$ cat src/rtl/sim_memory_lsu_pkg.sv
// Shared definitions for the load/store adapter in front of sim_memory_model:
// order codes, read-tag layout, lane mask/shift and read-extract helpers.
package sim_memory_lsu_pkg;

    localparam logic [1:0] ORDER_BYTE  = 2'h0;
    localparam logic [1:0] ORDER_HWORD = 2'h1;
    localparam logic [1:0] ORDER_WORD  = 2'h2;
    localparam logic [1:0] ORDER_NONE  = 2'h3;

    localparam int TAG_W = 6;

    typedef struct packed {
        logic [2:0] addr;
        logic [1:0] order;
        logic       sgn;
    } tag_t;

    function automatic logic is_aligned(input logic [1:0] order, input logic [1:0] k);
        case (order)
            ORDER_BYTE:  is_aligned = 1'b1;
            ORDER_HWORD: is_aligned = (k[0] == 1'b0);
            ORDER_WORD:  is_aligned = (k == 2'b00);
            default:     is_aligned = 1'b0;
        endcase
    endfunction

    function automatic logic [3:0] lane_mask(input logic [1:0] order, input logic [1:0] k);
        case (order)
            ORDER_BYTE:  lane_mask = 4'b0001 << k;
            ORDER_HWORD: lane_mask = 4'b0011 << k;
            ORDER_WORD:  lane_mask = 4'b1111;
            default:     lane_mask = 4'b0000;
        endcase
    endfunction

    function automatic logic [31:0] lane_wdata(input logic [1:0] order, input logic [1:0] k,
                                               input logic [31:0] data);
        case (order)
            ORDER_BYTE:  lane_wdata = {24'h0, data[7:0]} << {k, 3'b000};
            ORDER_HWORD: lane_wdata = {16'h0, data[15:0]} << {k, 3'b000};
            ORDER_WORD:  lane_wdata = data;
            default:     lane_wdata = 32'h0;
        endcase
    endfunction

    // Picks the 32-bit half by addr[2], then right-justifies the addressed bytes.
    function automatic logic [31:0] extract(input logic [63:0] line, input tag_t tag);
        logic [31:0] lane;
        logic [31:0] sh;
        lane = tag.addr[2] ? line[63:32] : line[31:0];
        sh   = lane >> {tag.addr[1:0], 3'b000};
        case (tag.order)
            ORDER_BYTE:  extract = {{24{tag.sgn & sh[7]}}, sh[7:0]};
            ORDER_HWORD: extract = {{16{tag.sgn & sh[15]}}, sh[15:0]};
            default:     extract = sh;
        endcase
    endfunction

endpackage

$ cat src/rtl/sim_memory_tag_fifo.sv
// Synchronous FIFO holding the tags of outstanding reads; push and pop may
// happen in the same cycle.
module sim_memory_tag_fifo
    import sim_memory_lsu_pkg::*;
#(
    parameter int P_DEPTH   = 8,
    parameter int P_DEPTH_N = 3
) (
    input  logic                 iCLOCK,
    input  logic                 iRESET,
    input  logic                 iPUSH,
    input  logic [TAG_W-1:0]     iDATA,
    input  logic                 iPOP,
    output logic [TAG_W-1:0]     oDATA,
    output logic                 oFULL,
    output logic                 oEMPTY,
    output logic [P_DEPTH_N:0]   oCOUNT
);

    localparam logic [P_DEPTH_N:0] LP_FULL = (P_DEPTH_N+1)'(P_DEPTH);

    logic [TAG_W-1:0]     r_mem [P_DEPTH];
    logic [P_DEPTH_N-1:0] r_wr_ptr;
    logic [P_DEPTH_N-1:0] r_rd_ptr;
    logic [P_DEPTH_N:0]   r_count;

    always_ff @(posedge iCLOCK) begin
        if (iPUSH) begin
            r_mem[r_wr_ptr] <= iDATA;
        end
    end

    // Depth is a power of two, so the pointers wrap by plain overflow.
    always_ff @(posedge iCLOCK or posedge iRESET) begin
        if (iRESET) begin
            r_wr_ptr <= '0;
            r_rd_ptr <= '0;
            r_count  <= '0;
        end else begin
            if (iPUSH) r_wr_ptr <= r_wr_ptr + 1'b1;
            if (iPOP)  r_rd_ptr <= r_rd_ptr + 1'b1;
            case ({iPUSH, iPOP})
                2'b10:   r_count <= r_count + 1'b1;
                2'b01:   r_count <= r_count - 1'b1;
                default: r_count <= r_count;
            endcase
        end
    end

    assign oDATA  = r_mem[r_rd_ptr];
    assign oFULL  = (r_count == LP_FULL);
    assign oEMPTY = (r_count == '0);
    assign oCOUNT = r_count;

endmodule

$ cat src/rtl/sim_memory_lsu_adapter.sv
// Load/store adapter: lane-shifts requests into sim_memory_model and extracts,
// extends and registers returned read data in issue order.
module sim_memory_lsu_adapter
    import sim_memory_lsu_pkg::*;
#(
    parameter int P_TAG_DEPTH   = 8,
    parameter int P_TAG_DEPTH_N = 3
) (
    input  logic        iCLOCK,
    input  logic        iRESET,
    input  logic        iREQ_VALID,
    output logic        oREQ_LOCK,
    input  logic [1:0]  iREQ_ORDER,
    input  logic        iREQ_RW,
    input  logic        iREQ_SIGNED,
    input  logic [25:0] iREQ_ADDR,
    input  logic [31:0] iREQ_DATA,
    output logic        oREQ_ERR,
    output logic        oMEMORY_REQ,
    input  logic        iMEMORY_LOCK,
    output logic [1:0]  oMEMORY_ORDER,
    output logic [3:0]  oMEMORY_MASK,
    output logic        oMEMORY_RW,
    output logic [25:0] oMEMORY_ADDR,
    output logic [31:0] oMEMORY_DATA,
    input  logic        iMEMORY_VALID,
    output logic        oMEMORY_LOCK,
    input  logic [63:0] iMEMORY_DATA,
    output logic        oRD_VALID,
    input  logic        iRD_LOCK,
    output logic [31:0] oRD_DATA,
    output logic        oPROTO_ERR
);

    localparam logic [P_TAG_DEPTH_N:0] LP_TAG_MAX = (P_TAG_DEPTH_N+1)'(P_TAG_DEPTH);

    // Handshake: a transfer happens on any cycle where valid=1 and lock=0; a
    // producer facing lock=1 keeps its request steady and retries next cycle.
    logic                   w_accept;
    logic                   w_aligned;
    logic                   w_push;
    logic                   w_pop;
    logic                   w_tag_full;
    logic                   w_tag_empty;
    logic [P_TAG_DEPTH_N:0] w_tag_count;
    tag_t                   w_push_tag;
    tag_t                   w_head_tag;

    logic                   r_req_err;
    logic                   r_proto_err;
    logic                   r_rd_valid;
    logic [31:0]            r_rd_data;

    assign oREQ_LOCK   = iMEMORY_LOCK || w_tag_full;
    assign w_accept    = iREQ_VALID && !oREQ_LOCK;
    assign w_aligned   = is_aligned(iREQ_ORDER, iREQ_ADDR[1:0]);
    assign oMEMORY_REQ = w_accept && w_aligned;

    assign oMEMORY_ORDER = iREQ_ORDER;
    assign oMEMORY_RW    = iREQ_RW;
    assign oMEMORY_ADDR  = iREQ_ADDR;
    assign oMEMORY_MASK  = lane_mask(iREQ_ORDER, iREQ_ADDR[1:0]);
    assign oMEMORY_DATA  = lane_wdata(iREQ_ORDER, iREQ_ADDR[1:0], iREQ_DATA);

    assign w_push_tag = '{addr: iREQ_ADDR[2:0], order: iREQ_ORDER, sgn: iREQ_SIGNED};
    assign w_push     = oMEMORY_REQ && !iREQ_RW;
    // A response with no tag outstanding is a protocol error and is discarded.
    assign w_pop      = iMEMORY_VALID && !w_tag_empty;

    sim_memory_tag_fifo #(
        .P_DEPTH   (P_TAG_DEPTH),
        .P_DEPTH_N (P_TAG_DEPTH_N)
    ) u_tag_fifo (
        .iCLOCK (iCLOCK),
        .iRESET (iRESET),
        .iPUSH  (w_push),
        .iDATA  (w_push_tag),
        .iPOP   (w_pop),
        .oDATA  (w_head_tag),
        .oFULL  (w_tag_full),
        .oEMPTY (w_tag_empty),
        .oCOUNT (w_tag_count)
    );

    always_ff @(posedge iCLOCK or posedge iRESET) begin
        if (iRESET) begin
            r_req_err   <= 1'b0;
            r_proto_err <= 1'b0;
            r_rd_valid  <= 1'b0;
            r_rd_data   <= 32'h0;
        end else begin
            r_req_err   <= w_accept && !w_aligned;
            r_proto_err <= r_proto_err || (iMEMORY_VALID && w_tag_empty);
            if (w_pop) begin
                r_rd_valid <= 1'b1;
                r_rd_data  <= extract(iMEMORY_DATA, w_head_tag);
            end else if (!iRD_LOCK) begin
                r_rd_valid <= 1'b0;
            end
        end
    end

    assign oREQ_ERR     = r_req_err;
    assign oPROTO_ERR   = r_proto_err;
    assign oRD_VALID    = r_rd_valid;
    assign oRD_DATA     = r_rd_data;
    assign oMEMORY_LOCK = r_rd_valid && iRD_LOCK;

    tag_count_bound: assert property (@(posedge iCLOCK) disable iff (iRESET)
        w_tag_count <= LP_TAG_MAX);

endmodule

$ cat config.mk
export PLATFORM = asap7
export DESIGN_NAME = sim_memory_lsu_adapter
export DESIGN_NICKNAME = d
export VERILOG_FILES = /design/src/rtl/sim_memory_lsu_pkg.sv /design/src/rtl/sim_memory_tag_fifo.sv /design/src/rtl/sim_memory_lsu_adapter.sv
export SDC_FILE = /design/constraint.sdc
export NUM_CORES = 1
export LEC_CHECK = 0
export ABC_AREA = 1
export ABC_CLOCK_PERIOD_IN_PS = 490
export BUFFER_PORTS_ARGS = -buffer_cell BUFx2_ASAP7_75t_R
export CELL_PAD_IN_SITES_DETAIL_PLACEMENT = 0
export CELL_PAD_IN_SITES_GLOBAL_PLACEMENT = 2
export CORE_MARGIN = 3
export CORE_UTILIZATION = 30
export CORNER = TC
export CTS_BUF_LIST = BUFx16f_ASAP7_75t_R
export DETAILED_ROUTE_END_ITERATION = 10
export PLACE_DENSITY = 0.74
export SLEW_MARGIN = 25
export SYNTH_ARGS = -nofsm -noshare
export SYNTH_HDL_FRONTEND = slang
export SYNTH_SLANG_ARGS = --single-unit
$ cat constraint.sdc
# times in ps, capacitances in fF
create_clock -name iCLOCK -period 490 [get_ports iCLOCK]
set_clock_uncertainty 20 [all_clocks]
set_input_delay 73.5 -clock iCLOCK [delete_from_list [all_inputs] [get_ports iCLOCK]]
set_output_delay 73.5 -clock iCLOCK [all_outputs]
set_load 3 [all_outputs]
==> results.txt, run 1 <==
----------------------------------------------------
[Place]
  DP HPWL ... 2.437 mm
  Number of placed cells counting well taps ... 1106
  Placer congestion estimate ... 0.5587
  Dpl ws ... 37.27 ps
  Placed instance area ... ~110 µm²
  PortBufs ... around 190

[Floorplanning]
  Chip Height ... 24.09 µm
  # IOs ... 235
  Width of the die ... 24.09 µm
  Floorplan Core Area ... 321.4 µm²
  Starting Density ... 30.56%
  DIE AREA ... 580.5 µm²
  Row cnt ... between 60 and 70

[Clock tree]
  Total clock buffers created by CTS ... 9
  Cts-stage hold buffer count ... 0
  CTS sink cnt ... 93
  H-tree lvl count ... 3
  Maximum clock insertion buffer count ... 2
  Post-CTS setup buffer count ... 0
  Clock transition at the registers of the reported paths ... 12 ps
  Later-pin clock latency in the skew report ... 50 ps
  CTS tree ... done
  Root buffer selected by CTS ... BUFx16f_ASAP7_75t_R
  Post-cts sizing count ... 0

[Worst setup path]
  Maximum fanout encountered on the critical timing path ... 30
  Slowest cell on the critical path ... OAI21x1_ASAP7_75t_R
  Largest stage delay on the critical path ... around 90 ps
  Endpoint class of the critical path ... register
  Worst setup SP type ... register
  Classification of the worst setup path ... reg2reg
  Critical Path, Cell by Cell ... INVx3 -> NAND2x1 -> NAND2x1 -> AOI21x1 -> OAI21x1 -> NAND2x1 -> NOR2x1 -> OAI21x1 -> AOI21x1 -> AOI21x1
  Cell count of the worst reg-to-reg path ... 10
  Worst Path Required ... 498 ps
  Data arrival time of the critical path ... 466 ps

[Timing]
  Number of max-slew violations in the final report ... 0
  Setup total negative slack ... 0 ps
  Fin Hold WS ... ~16 ps
  Setup repair after global routing missed its margin ... no
  Fraction of the cycle the final worst path needs ... 93.57%
  Tightest slew margin relative to the limit ... 38.67%
  Final-report setup violation count ... 0
  Transition time of the tightest slew-check pin ... 196.3 ps
  Maximum achievable frequency ... roughly 2200 MHz
  Setup slack after layout ... 31.50 ps
  Min Clock Period, post-route ... 458.5 ps
  Hold Violations, Final ... 0

[Drt]
  Post-detailed-route wirelength per cell ... 2.777 µm
  Number of DRC violations after detailed-routing iteration 0 ... 145
  Number of optimization iterations in the first detailed-route pass ... 4
  Vias post-DR ... about 7900
  M2 wire length ... around 1.2 mm
  Routed vias/inst ... 7.018
  Final routed wirelength across all metal layers ... 3.121 mm
  M4 Wirelength ... 449 µm
  Number of DRC violations after detailed routing ... 0
  Post-detailed-route count of antenna-violating nets ... 0
  Detail Route M3 WL ... 1.248 mm

[Global routing]
  GRT M4 Usage ... 4.608%
  Fraction of M3 tracks used by global routing ... 10.47%
  Total global-route track usage ... around 6.3%
  Largest net degree at the start of global routing ... 46
  Wire length of the first global-routing pass ... 4.554 mm
  GRT Residual Overflow ... 0
  Busiest layer in global routing ... M2
  Vias in the first global route ... just over 7000
  M2 GRT Util ... 13.19%

[Job]
  MaxCap Viol Count ... 0

[Synth]
  Number of synthesized register bits ... between 90 and 100
  Fraction of synthesized cell area taken by the top area cell type ... 17.37%
  Number of standard cells after synthesis ... approximately 800
  Number of different library cells in the post-synthesis netlist ... 31
  Cell types occupying the most area after synthesis ... DFFASRHQNx1_ASAP7_75t_R (17%), DFFHQNx1_ASAP7_75t_R (14%), AOI21x1_ASAP7_75t_R (10%), OAI21x1_ASAP7_75t_R (9.7%), NOR2x1_ASAP7_75t_R (6.9%)
  Average cell area after synthesis ... 0.1222 µm²
  Sequential share of the synthesized area ... 31.62%
  Synth Cell Area ... 98.23 µm²
  Cell type contributing the most total cell area after synthesis ... DFFASRHQNx1_ASAP7_75t_R
  Synth Warn # ... 1

[Cells and area]
  Filler-free cell count of the finished design ... ~1100
  Antenna Cells ... 0
  Layout Area Growth over Synthesis ... 19.71%
  Number of nets in the layout ... about 1100
  Fraction of final layout cells with drive strength greater than 1 ... about a third
  Final instance area ... 117.6 µm²
  Fill count ... 1672

[Power]
  Power Dens Cells ... 16550 nW/µm²
  IR Drop Worst-Case VDD ... approximately 4.0 mV
  Pleak ... 88.97 nW

[Hold path]
  Class of the worst hold path ... in2async

[Outcome]
  Outcome ... finished clean

----------------------------------------------------
## path summary, 6_finish.rpt
check                                        from      endpoint  slack (ps)
setup / recovery           u_tag_fifo.r_rd_ptr[0]  oRD_DATA[29]          31
hold / removal                             iRESET   oRD_DATA[9]          16
setup reg to reg           u_tag_fifo.r_rd_ptr[0]  oRD_DATA[29]          31
hold reg to reg                        oPROTO_ERR    oPROTO_ERR          36
max in group asynchronous                  iRESET   oRD_DATA[7]         344
min in group iCLOCK                 iMEMORY_VALID    oPROTO_ERR          31
## Yosys cell counts
| cell type | n |
|---|---|
| DFFHQNx1_ASAP7_75t_R | 48 |
| AOI211x1_ASAP7_75t_R | 1 |
| AND3x1_ASAP7_75t_R | 16 |
| AND2x2_ASAP7_75t_R | 32 |
| OAI22x1_ASAP7_75t_R | 2 |
| OAI21x1_ASAP7_75t_R | 82 |
| OA22x2_ASAP7_75t_R | 1 |
| BUFx5_ASAP7_75t_R | 1 |
| BUFx6f_ASAP7_75t_R | 6 |
| INVx2_ASAP7_75t_R | 2 |
| AOI22x1_ASAP7_75t_R | 2 |
| AO32x1_ASAP7_75t_R | 32 |
| TIEHIx1_ASAP7_75t_R | 1 |
| NAND2x2_ASAP7_75t_R | 3 |
| OA211x2_ASAP7_75t_R | 1 |
| XOR2x2_ASAP7_75t_R | 9 |
| NOR2x1_ASAP7_75t_R | 78 |
| FAx1_ASAP7_75t_R | 1 |
| INVx1_ASAP7_75t_R | 65 |
| NOR2x2_ASAP7_75t_R | 7 |
| BUFx2_ASAP7_75t_R | 64 |
| OR3x1_ASAP7_75t_R | 13 |
| NOR3x1_ASAP7_75t_R | 1 |
| AO21x1_ASAP7_75t_R | 68 |
| NAND2x1_ASAP7_75t_R | 69 |
| BUFx3_ASAP7_75t_R | 10 |
| DFFASRHQNx1_ASAP7_75t_R | 45 |
| INVx3_ASAP7_75t_R | 4 |
| AOI21x1_ASAP7_75t_R | 88 |
| OA21x2_ASAP7_75t_R | 49 |
| BUFx4f_ASAP7_75t_R | 3 |
## where the power goes
part | switching [mW] | internal [mW]
registers | 0.0559 | 0.378
clock network | 0.0993 | 0.158
logic | 0.796 | 0.459
total | 0.951 | 0.996
## final cells by class
| class | instances | area (µm²) | share of cell area [%] |
|---|---|---|---|
| repair buffers | 212 | 16.30 | 13.86 |
| tie cells | 45 | 1.968 | 1.674 |
| flip-flops and latches | 93 | 31.06 | 26.41 |
| inverters | 71 | 3.266 | 2.777 |
| multi-input cells | 555 | 56.99 | 48.47 |
| clock buffers | 11 | 3.528 | 3.001 |
| clock inverters | 5 | 0.6269 | 0.5332 |
| well taps | 132 | 3.849 | 3.273 |
## per-stage QoR
| step | total power [mW] | utilization [%] |
|---|---|---|
| 2_1_floorplan | 1.539 | - |
| 3_3_place_gp | 1.707 | 35.14 |
| 3_5_place_dp | 1.707 | 35.14 |
| 4_1_cts | 1.965 | 36.43 |
| 5_1_grt | 2.038 | 36.59 |
| 6_report | 1.947 | 36.59 |
## layer usage
layer	vias up	share of wire, %
M7	-	0
M6	0	0.096
M5	16	7.9
M4	133	14
M3	434	40
M2	4300	38
M1	3005	-
## kinds of logic after synthesis
family / after synthesis / synth area share [%]
XOR/XNOR: 9 / 1.469
adder cells (fa/ha/maj): 1 / 0.2078
AND/OR/NAND/NOR: 219 / 20.17
other: 1 / 0.04453
buffers and inverters: 155 / 10.32
AO/OA/AOI/OAI: 326 / 36.17
flip-flops: 93 / 31.62
## flip-flops by register name, summed over array words and instances (netlist names)
signal and flops:
oRD_VALID 1, u_tag_fifo.r_rd_ptr 3, u_tag_fifo.r_mem 48, u_tag_fifo.r_wr_ptr 3, oREQ_ERR 1, oRD_DATA 32
u_tag_fifo.oCOUNT 4, oPROTO_ERR 1
## layout by cell type, fill, tap and decap left out, types with 3 or more instances in the layout
master	n
BUFx2_ASAP7_75t_R	188
AOI21x1_ASAP7_75t_R	88
OAI21x1_ASAP7_75t_R	82
NOR2x1_ASAP7_75t_R	78
NAND2x1_ASAP7_75t_R	69
AO21x1_ASAP7_75t_R	68
INVx1_ASAP7_75t_R	64
OA21x2_ASAP7_75t_R	49
DFFHQNx1_ASAP7_75t_R	48
DFFASRHQNx1_ASAP7_75t_R	45
TIEHIx1_ASAP7_75t_R	45
AND2x2_ASAP7_75t_R	32
AO32x1_ASAP7_75t_R	32
BUFx3_ASAP7_75t_R	19
AND3x1_ASAP7_75t_R	16
OR3x1_ASAP7_75t_R	13
BUFx16f_ASAP7_75t_R	11
XOR2x2_ASAP7_75t_R	9
NOR2x2_ASAP7_75t_R	7
INVx3_ASAP7_75t_R	6
INVx2_ASAP7_75t_R	4
NAND2x2_ASAP7_75t_R	3
BUFx6f_ASAP7_75t_R	3
## worst max-delay path, delay by kind of cell (launching register included)
kind | cells | cell delay, ps
compound gates | 5 | 205
buf+inv | 1 | 40
flops | 1 | 69
simple gates | 4 | 82
Note: power is estimated with default switching activity, not from simulation.
==> run 2: changes to the inputs <==
ABC_AREA = default   (was 1)
PLACE_DENSITY = 0.75   (was 0.74)
==> results.txt, run 2 <==
----------------------------------------------------
[Drt]
  Number of optimization iterations in the first detailed-route pass ... 4 (unchanged)
  Number of DRC violations after detailed-routing iteration 0 ... 193 (+33%)
  Post-detailed-route wirelength per cell ... 3.030 µm (+9.1%)
  Vias post-DR ... 7605 (-3.6%)
  Final routed wirelength across all metal layers ... 3.157 mm (+1.2%)
  Routed vias/inst ... 7.298 (+4.0%)
  Post-detailed-route count of antenna-violating nets ... 0 (unchanged)
  Number of DRC violations after detailed routing ... 0 (unchanged)

[Place]
  DP HPWL ... 2.508 mm (+2.9%)
  PortBufs ... 188 (unchanged)
  Placer congestion estimate ... 0.5516 (-1.3%)
  Number of placed cells counting well taps ... 1024 (-7.4%)
  Placed instance area ... 105.1 µm² (-6.9%)

[Job]
  MaxCap Viol Count ... 0 (unchanged)

[Worst setup path]
  Maximum fanout encountered on the critical timing path ... 36 (+20%)
  Critical path launch point ... u_tag_fifo.r_rd_ptr[0]
  Classification of the worst setup path ... reg2reg
  Worst setup SP type ... register
  Critical path endpoint ... oRD_DATA[29]
  Beginning of the worst register-to-register path ... u_tag_fifo.r_rd_ptr[0]
  Worst Path Required ... 499 ps (about the same)
  Data arrival time of the critical path ... 458 ps (-8 ps)
  Cell count of the worst reg-to-reg path ... 9 (-1)
  Capture instance of the worst register-to-register path ... oRD_DATA[29]
  Register-to-register setup slack ... 41 ps (+9 ps)
  Endpoint class of the critical path ... register

[Global routing]
  Vias in the first global route ... 6925 (-2.8%)
  Wire length of the first global-routing pass ... 4.430 mm (-2.7%)
  Total global-route track usage ... 6.625% (+0.31 points)
  GRT Residual Overflow ... 0 (unchanged)
  Largest net degree at the start of global routing ... 46 (unchanged)

[Clock tree]
  Total clock buffers created by CTS ... 9 (unchanged)
  Root buffer selected by CTS ... BUFx16f_ASAP7_75t_R
  Post-CTS setup buffer count ... 0 (unchanged)
  Clock transition at the registers of the reported paths ... 11 ps (about the same)
  Post-cts sizing count ... 0 (unchanged)
  CTS tree ... done
  CTS sink cnt ... 93 (unchanged)
  H-tree lvl count ... 3 (unchanged)
  Maximum clock insertion buffer count ... 2 (unchanged)
  Cts-stage hold buffer count ... 0 (unchanged)
  Later-pin clock latency in the skew report ... 49 ps (about the same)

[Floorplanning]
  DIE AREA ... 547.0 µm² (-5.8%)
  Starting Density ... 30.77% (+0.21 points)
  Chip Height ... 23.39 µm (-2.9%)
  Width of the die ... 23.39 µm (-2.9%)
  # IOs ... 235 (unchanged)
  Row cnt ... 63 (-4.5%)
  Floorplan Core Area ... 294.9 µm² (-8.3%)

[Cells and area]
  Antenna Cells ... 0 (unchanged)
  Filler-free cell count of the finished design ... 1042 (-7.3%)
  Layout Area Growth over Synthesis ... 20.23%
  Largest reg by FF count ... u_tag_fifo.r_mem
  Final instance area ... 109.1 µm² (-7.2%)
  Commonest cells after routing, fill and taps aside ... BUFx2_ASAP7_75t_R (188), AO21x1_ASAP7_75t_R (88), INVx1_ASAP7_75t_R (77)
  Most frequent standard cell in the layout excluding fill and tap cells ... BUFx2_ASAP7_75t_R
  Number of nets in the layout ... 1044 (-6.8%)
  Flip-flop count of the largest register after layout ... 48 (unchanged)
  Fraction of final layout cells with drive strength greater than 1 ... 40.83% (+6.9 points)

[Synth]
  Number of different library cells in the post-synthesis netlist ... 35 (+13%)
  Synth Warn # ... 1 (unchanged)
  Average cell area after synthesis ... 0.1244 µm² (+1.9%)
  Fraction of synthesized cell area taken by the top area cell type ... 18.80% (+1.4 points)
  Commonest cells in the netlist ... AO21x1_ASAP7_75t_R (88), INVx1_ASAP7_75t_R (76), BUFx2_ASAP7_75t_R (74), NOR2x1_ASAP7_75t_R (57), OA211x2_ASAP7_75t_R (49)
  Post-synthesis async set-or-reset flop share ... 48.39% (unchanged)
  Leading register cell type out of synthesis ... DFFHQNx1_ASAP7_75t_R
  Cell types occupying the most area after synthesis ... DFFASRHQNx1_ASAP7_75t_R (19%), DFFHQNx1_ASAP7_75t_R (15%), AO21x1_ASAP7_75t_R (8.5%), OA211x2_ASAP7_75t_R (6.3%), BUFx2_ASAP7_75t_R (5.9%)
  Number of synthesized register bits ... 93 (unchanged)
  Dominant cell by count in the synthesized netlist ... AO21x1_ASAP7_75t_R
  Number of standard cells after synthesis ... 729 (-9.3%)
  Cell type contributing the most total cell area after synthesis ... DFFASRHQNx1_ASAP7_75t_R
  Sequential share of the synthesized area ... 34.23% (+2.6 points)
  Synth Cell Area ... 90.72 µm² (-7.6%)

[Timing]
  Setup total negative slack ... 0 ps (unchanged)
  Number of max-slew violations in the final report ... 0 (unchanged)
  Setup repair after global routing missed its margin ... no
  Final-report setup violation count ... 0 (unchanged)
  Fraction of the cycle the final worst path needs ... 91.71% (-1.9 points)
  Hold Violations, Final ... 0 (unchanged)
  Transition time of the tightest slew-check pin ... 144.6 ps (-51.62 ps)
  Fin Hold WS ... 10.35 ps (-5.826 ps)
  Tightest slew margin relative to the limit ... 54.80% (+16 points)
  Min Clock Period, post-route ... 449.4 ps (-9.112 ps)
  Maximum achievable frequency ... 2225 MHz (+2.0%)

[Power]
  Pwr Total ... 1.879 mW (-3.5%)
  Power Dens Cells ... 17220 nW/µm² (+4.0%)
  IR Drop Worst-Case VDD ... 4.796 mV (+21%)
  Pleak ... 81.88 nW (-8.0%)

[Outcome]
  Outcome ... finished clean

[Hold path]
  Class of the worst hold path ... in2async

----------------------------------------------------
-- run 2: cell types whose count changed in the layout (fill, tap and decap cells not counted), sizes merged, moves of 20 or more --
cell,delta
NAND2,-32
NOR2,-28
AO21,+20
OAI21,-78
OA211,+48
AND3,+29
AOI21,-84
-- run 2: cells by family after synthesis --
logic type,share of synthesized area [%]
AND/OR/NAND/NOR,20.68
flip-flops,34.23
other,0.04822
buffers and inverters,10.96
XOR/XNOR,1.414
adder cells (fa/ha/maj),0.2250
AO/OA/AOI/OAI,32.43
-- run 2: where the power goes --
part	internal, mW	switching [mW]
Combinational	0.560	0.610
Sequential	0.408	0.0764
Clock	0.131	0.0938
Total	1.10	0.780
-- run 2: metal layers --
| layer | GRT usage, % | wire, µm |
|---|---|---|
| M7 | 0 | 0 |
| M6 | 0.08743 | 3 |
| M5 | 3.927 | 297 |
| M4 | 3.349 | 317 |
| M3 | 12.52 | 1405 |
| M2 | 12.74 | 1133 |
-- run 2: how the worst min path moves through the flow --
stage                               to  depth (start not counted)         start  slack [ps]
after floorplan           oRD_DATA[15]                          1  oRD_DATA[15]          35
after global placement    oRD_DATA[15]                          1  oRD_DATA[15]          37
after detailed placement  oRD_DATA[10]                          1  oRD_DATA[10]          38
after CTS                 oRD_DATA[10]                          1  oRD_DATA[10]          37
after global routing          oREQ_ERR                          2        iRESET           9
final                         oREQ_ERR                          2        iRESET          10
-- run 2: cell type report --
class	count	area, µm²
Clock buffer	9	2.887
Sequential cell	93	31.06
Fill cell	1534	185.8
Inverter	76	3.339
Tap cell	126	3.674
Clock inverter	7	0.4666
Multi-Input combinational cell	477	49.67
Tie cell	45	1.968
Timing Repair Buffer	209	16.01
-- run 2: stage by stage --
stage | utilization [%] | setup slack [ps]
detailed placement | 35.66 | 55.27
global route | 36.99 | 34.86
global placement | 35.66 | 60.47
CTS | 36.79 | 49.29
finish | 36.99 | 40.61
floorplan | - | 82.12
-- run 2: worst max-delay path, stage by stage (launching register included) --
cell and delay [ps]:
DFFASRHQNx1_ASAP7_75t_R 62, BUFx6f_ASAP7_75t_R 39, NAND2x1_ASAP7_75t_R 13, OA211x2_ASAP7_75t_R 39
OR3x1_ASAP7_75t_R 34, NAND2x1_ASAP7_75t_R 41, AND2x2_ASAP7_75t_R 45, AO22x1_ASAP7_75t_R 35
AO211x2_ASAP7_75t_R 55, OA22x2_ASAP7_75t_R 32
==> run 3: changes to the inputs <==
PLACE_DENSITY = 0.84   (was 0.75)
==> results.txt, run 3 (same netlist as run 2, synthesis figures left out) <==
----------------------------------------------------
[Outcome]
  Outcome ... finished clean

[Cells and area]
  Largest reg by FF count ... u_tag_fifo.r_mem
  Antenna Cells ... 0 (unchanged)
  Commonest cells after routing, fill and taps aside ... BUFx2_ASAP7_75t_R (188), AO21x1_ASAP7_75t_R (88), INVx1_ASAP7_75t_R (75)
  Number of nets in the layout ... 1044 (unchanged)
  Flip-flop count of the largest register after layout ... 48 (unchanged)
  Fraction of final layout cells with drive strength greater than 1 ... 41.05% (+0.22 points)
  Filler-free cell count of the finished design ... 1042 (unchanged)
  Most frequent standard cell in the layout excluding fill and tap cells ... BUFx2_ASAP7_75t_R
  Layout Area Growth over Synthesis ... 21.21%

[Clock tree]
  CTS tree ... done
  Root buffer selected by CTS ... BUFx16f_ASAP7_75t_R
  Post-CTS setup buffer count ... 0 (unchanged)
  Cts-stage hold buffer count ... 0 (unchanged)
  Post-cts sizing count ... 0 (unchanged)
  Clock transition at the registers of the reported paths ... 12 ps (about the same)
  CTS sink cnt ... 93 (unchanged)
  Total clock buffers created by CTS ... 9 (unchanged)
  H-tree lvl count ... 3 (unchanged)
  Maximum clock insertion buffer count ... 2 (unchanged)
  Later-pin clock latency in the skew report ... 49 ps (about the same)

[Timing]
  Maximum achievable frequency ... 2260 MHz (+1.5%)
  Setup repair after global routing missed its margin ... no
  Fin Hold WS ... 10.61 ps (+0.2574 ps)
  Hold Violations, Final ... 0 (unchanged)
  Tightest slew margin relative to the limit ... 52.10% (-2.7 points)
  Min Clock Period, post-route ... 442.5 ps (-6.844 ps)
  Number of max-slew violations in the final report ... 0 (unchanged)
  Fraction of the cycle the final worst path needs ... 90.32% (-1.4 points)
  Setup total negative slack ... 0 ps (unchanged)
  Transition time of the tightest slew-check pin ... 153.3 ps (+8.631 ps)
  Final-report setup violation count ... 0 (unchanged)
  Setup slack after layout ... 47.45 ps (+6.844 ps)

[Power]
  Switching share of power ... 40.78% (-0.76 points)
  Part of the total power dissipated in sequential elements ... 25.4% (-0.4 points)
  Pwr Total ... 1.908 mW (+1.6%)
  IR Drop Worst-Case VDD ... 4.922 mV (+2.6%)
  Cell-internal power ... 1.130 mW (+2.9%)
  Pleak ... 83.07 nW (+1.4%)
  Power Dens Cells ... 17360 nW/µm² (+0.76%)
  Net switching power ... 0.7783 mW (-0.27%)
  Clock power frac ... 13.5% (+1.5 points)
  Share of total power in combinational logic ... 61.1% (-1.2 points)

[Floorplanning]
  DIE AREA ... 547.0 µm² (unchanged)
  Width of the die ... 23.39 µm (unchanged)
  Floorplan Core Area ... 294.9 µm² (unchanged)
  Row cnt ... 63 (unchanged)
  # IOs ... 235 (unchanged)
  Chip Height ... 23.39 µm (unchanged)
  Starting Density ... 30.77% (unchanged)

[Place]
  DP HPWL ... 2.343 mm (-6.6%)
  Dpl ws ... 55.93 ps (+0.6548 ps)
  Placer congestion estimate ... 0.5522 (+0.11%)
  PortBufs ... 188 (unchanged)
  Number of placed cells counting well taps ... 1024 (unchanged)

[Drt]
  Post-detailed-route wirelength per cell ... 2.825 µm (-6.7%)
  Number of optimization iterations in the first detailed-route pass ... 4 (unchanged)
  Vias post-DR ... 7641 (+0.47%)
  Final routed wirelength across all metal layers ... 2.944 mm (-6.7%)
  Number of DRC violations after detailed-routing iteration 0 ... 172 (-11%)
  Routed vias/inst ... 7.333 (+0.47%)
  Post-detailed-route count of antenna-violating nets ... 0 (unchanged)
  Number of DRC violations after detailed routing ... 0 (unchanged)

[Global routing]
  Vias in the first global route ... 6718 (-3.0%)
  Wire length of the first global-routing pass ... 4.177 mm (-5.7%)
  GRT Residual Overflow ... 0 (unchanged)
  Total global-route track usage ... 6.176% (-0.45 points)
  Largest net degree at the start of global routing ... 46 (unchanged)

[Worst setup path]
  Data arrival time of the critical path ... 452 ps (-6 ps)
  Worst Path Required ... 500 ps (about the same)
  Register-to-register setup slack ... 47 ps (+7 ps)
  Classification of the worst setup path ... reg2reg
  Cell count of the worst reg-to-reg path ... 10 (+1)
  Endpoint class of the critical path ... register
  Maximum fanout encountered on the critical timing path ... 31 (-14%)
  Worst setup SP type ... register

[Hold path]
  Class of the worst hold path ... in2async

[Job]
  MaxCap Viol Count ... 0 (unchanged)

----------------------------------------------------
[run 3: worst paths after layout]
path                                   startpoint            to
setup / recovery           u_tag_fifo.r_rd_ptr[0]  oRD_DATA[19]
setup reg to reg           u_tag_fifo.r_rd_ptr[0]  oRD_DATA[19]
max in group asynchronous                  iRESET   oRD_DATA[7]
min in group iCLOCK                  oRD_DATA[12]  oRD_DATA[12]
hold / removal                             iRESET     oRD_VALID
hold reg to reg                      oRD_DATA[12]  oRD_DATA[12]
[run 3: cell type report]
cell class / count / area (µm²)
clock buffers: 11 / 3.528
clock inverters: 5 / 0.6561
fillers: 1519 / 184.9
inverters: 76 / 3.339
multi-input cells: 477 / 49.67
flip-flops and latches: 93 / 31.06
well taps: 126 / 3.674
tie cells: 45 / 1.968
repair buffers: 209 / 16.07
[run 3: worst max-delay path: stages (launching register included)]
cell,delay [ps]
DFFASRHQNx1_ASAP7_75t_R,68
BUFx6f_ASAP7_75t_R,38
BUFx6f_ASAP7_75t_R,33
NAND2x1_ASAP7_75t_R,9
OA211x2_ASAP7_75t_R,37
OR3x1_ASAP7_75t_R,34
AO22x1_ASAP7_75t_R,34
NOR2x1_ASAP7_75t_R,14
AND5x2_ASAP7_75t_R,44
AO211x2_ASAP7_75t_R,48
OA22x2_ASAP7_75t_R,32
[run 3: metrics by stage]
stage	cell area, µm²	utilization [%]
after floorplan	92.64	-
after global placement	105.2	35.68
after detailed placement	105.2	35.68
after CTS	109.4	37.10
after global routing	110.0	37.29
final	110.0	37.29
[run 3: layer usage]
metal / wire [µm] / track usage [%]
M7: 0 / 0
M4: 281 / 2.764
M2: 1067 / 12.26
M5: 302 / 3.949
M3: 1290 / 11.40
M6: 1 / 0.08743
[run 3: power groups by stage]
stage | sequential [mW] | clock [mW] | combinational [mW]
5_1_grt | 0.491 | 0.268 | 1.22
3_3_place_gp | 0.491 | 0 | 1.16
6_report | 0.485 | 0.257 | 1.17
2_1_floorplan | 0.472 | 0 | 1.01
3_5_place_dp | 0.491 | 0 | 1.17
4_1_cts | 0.485 | 0.260 | 1.17
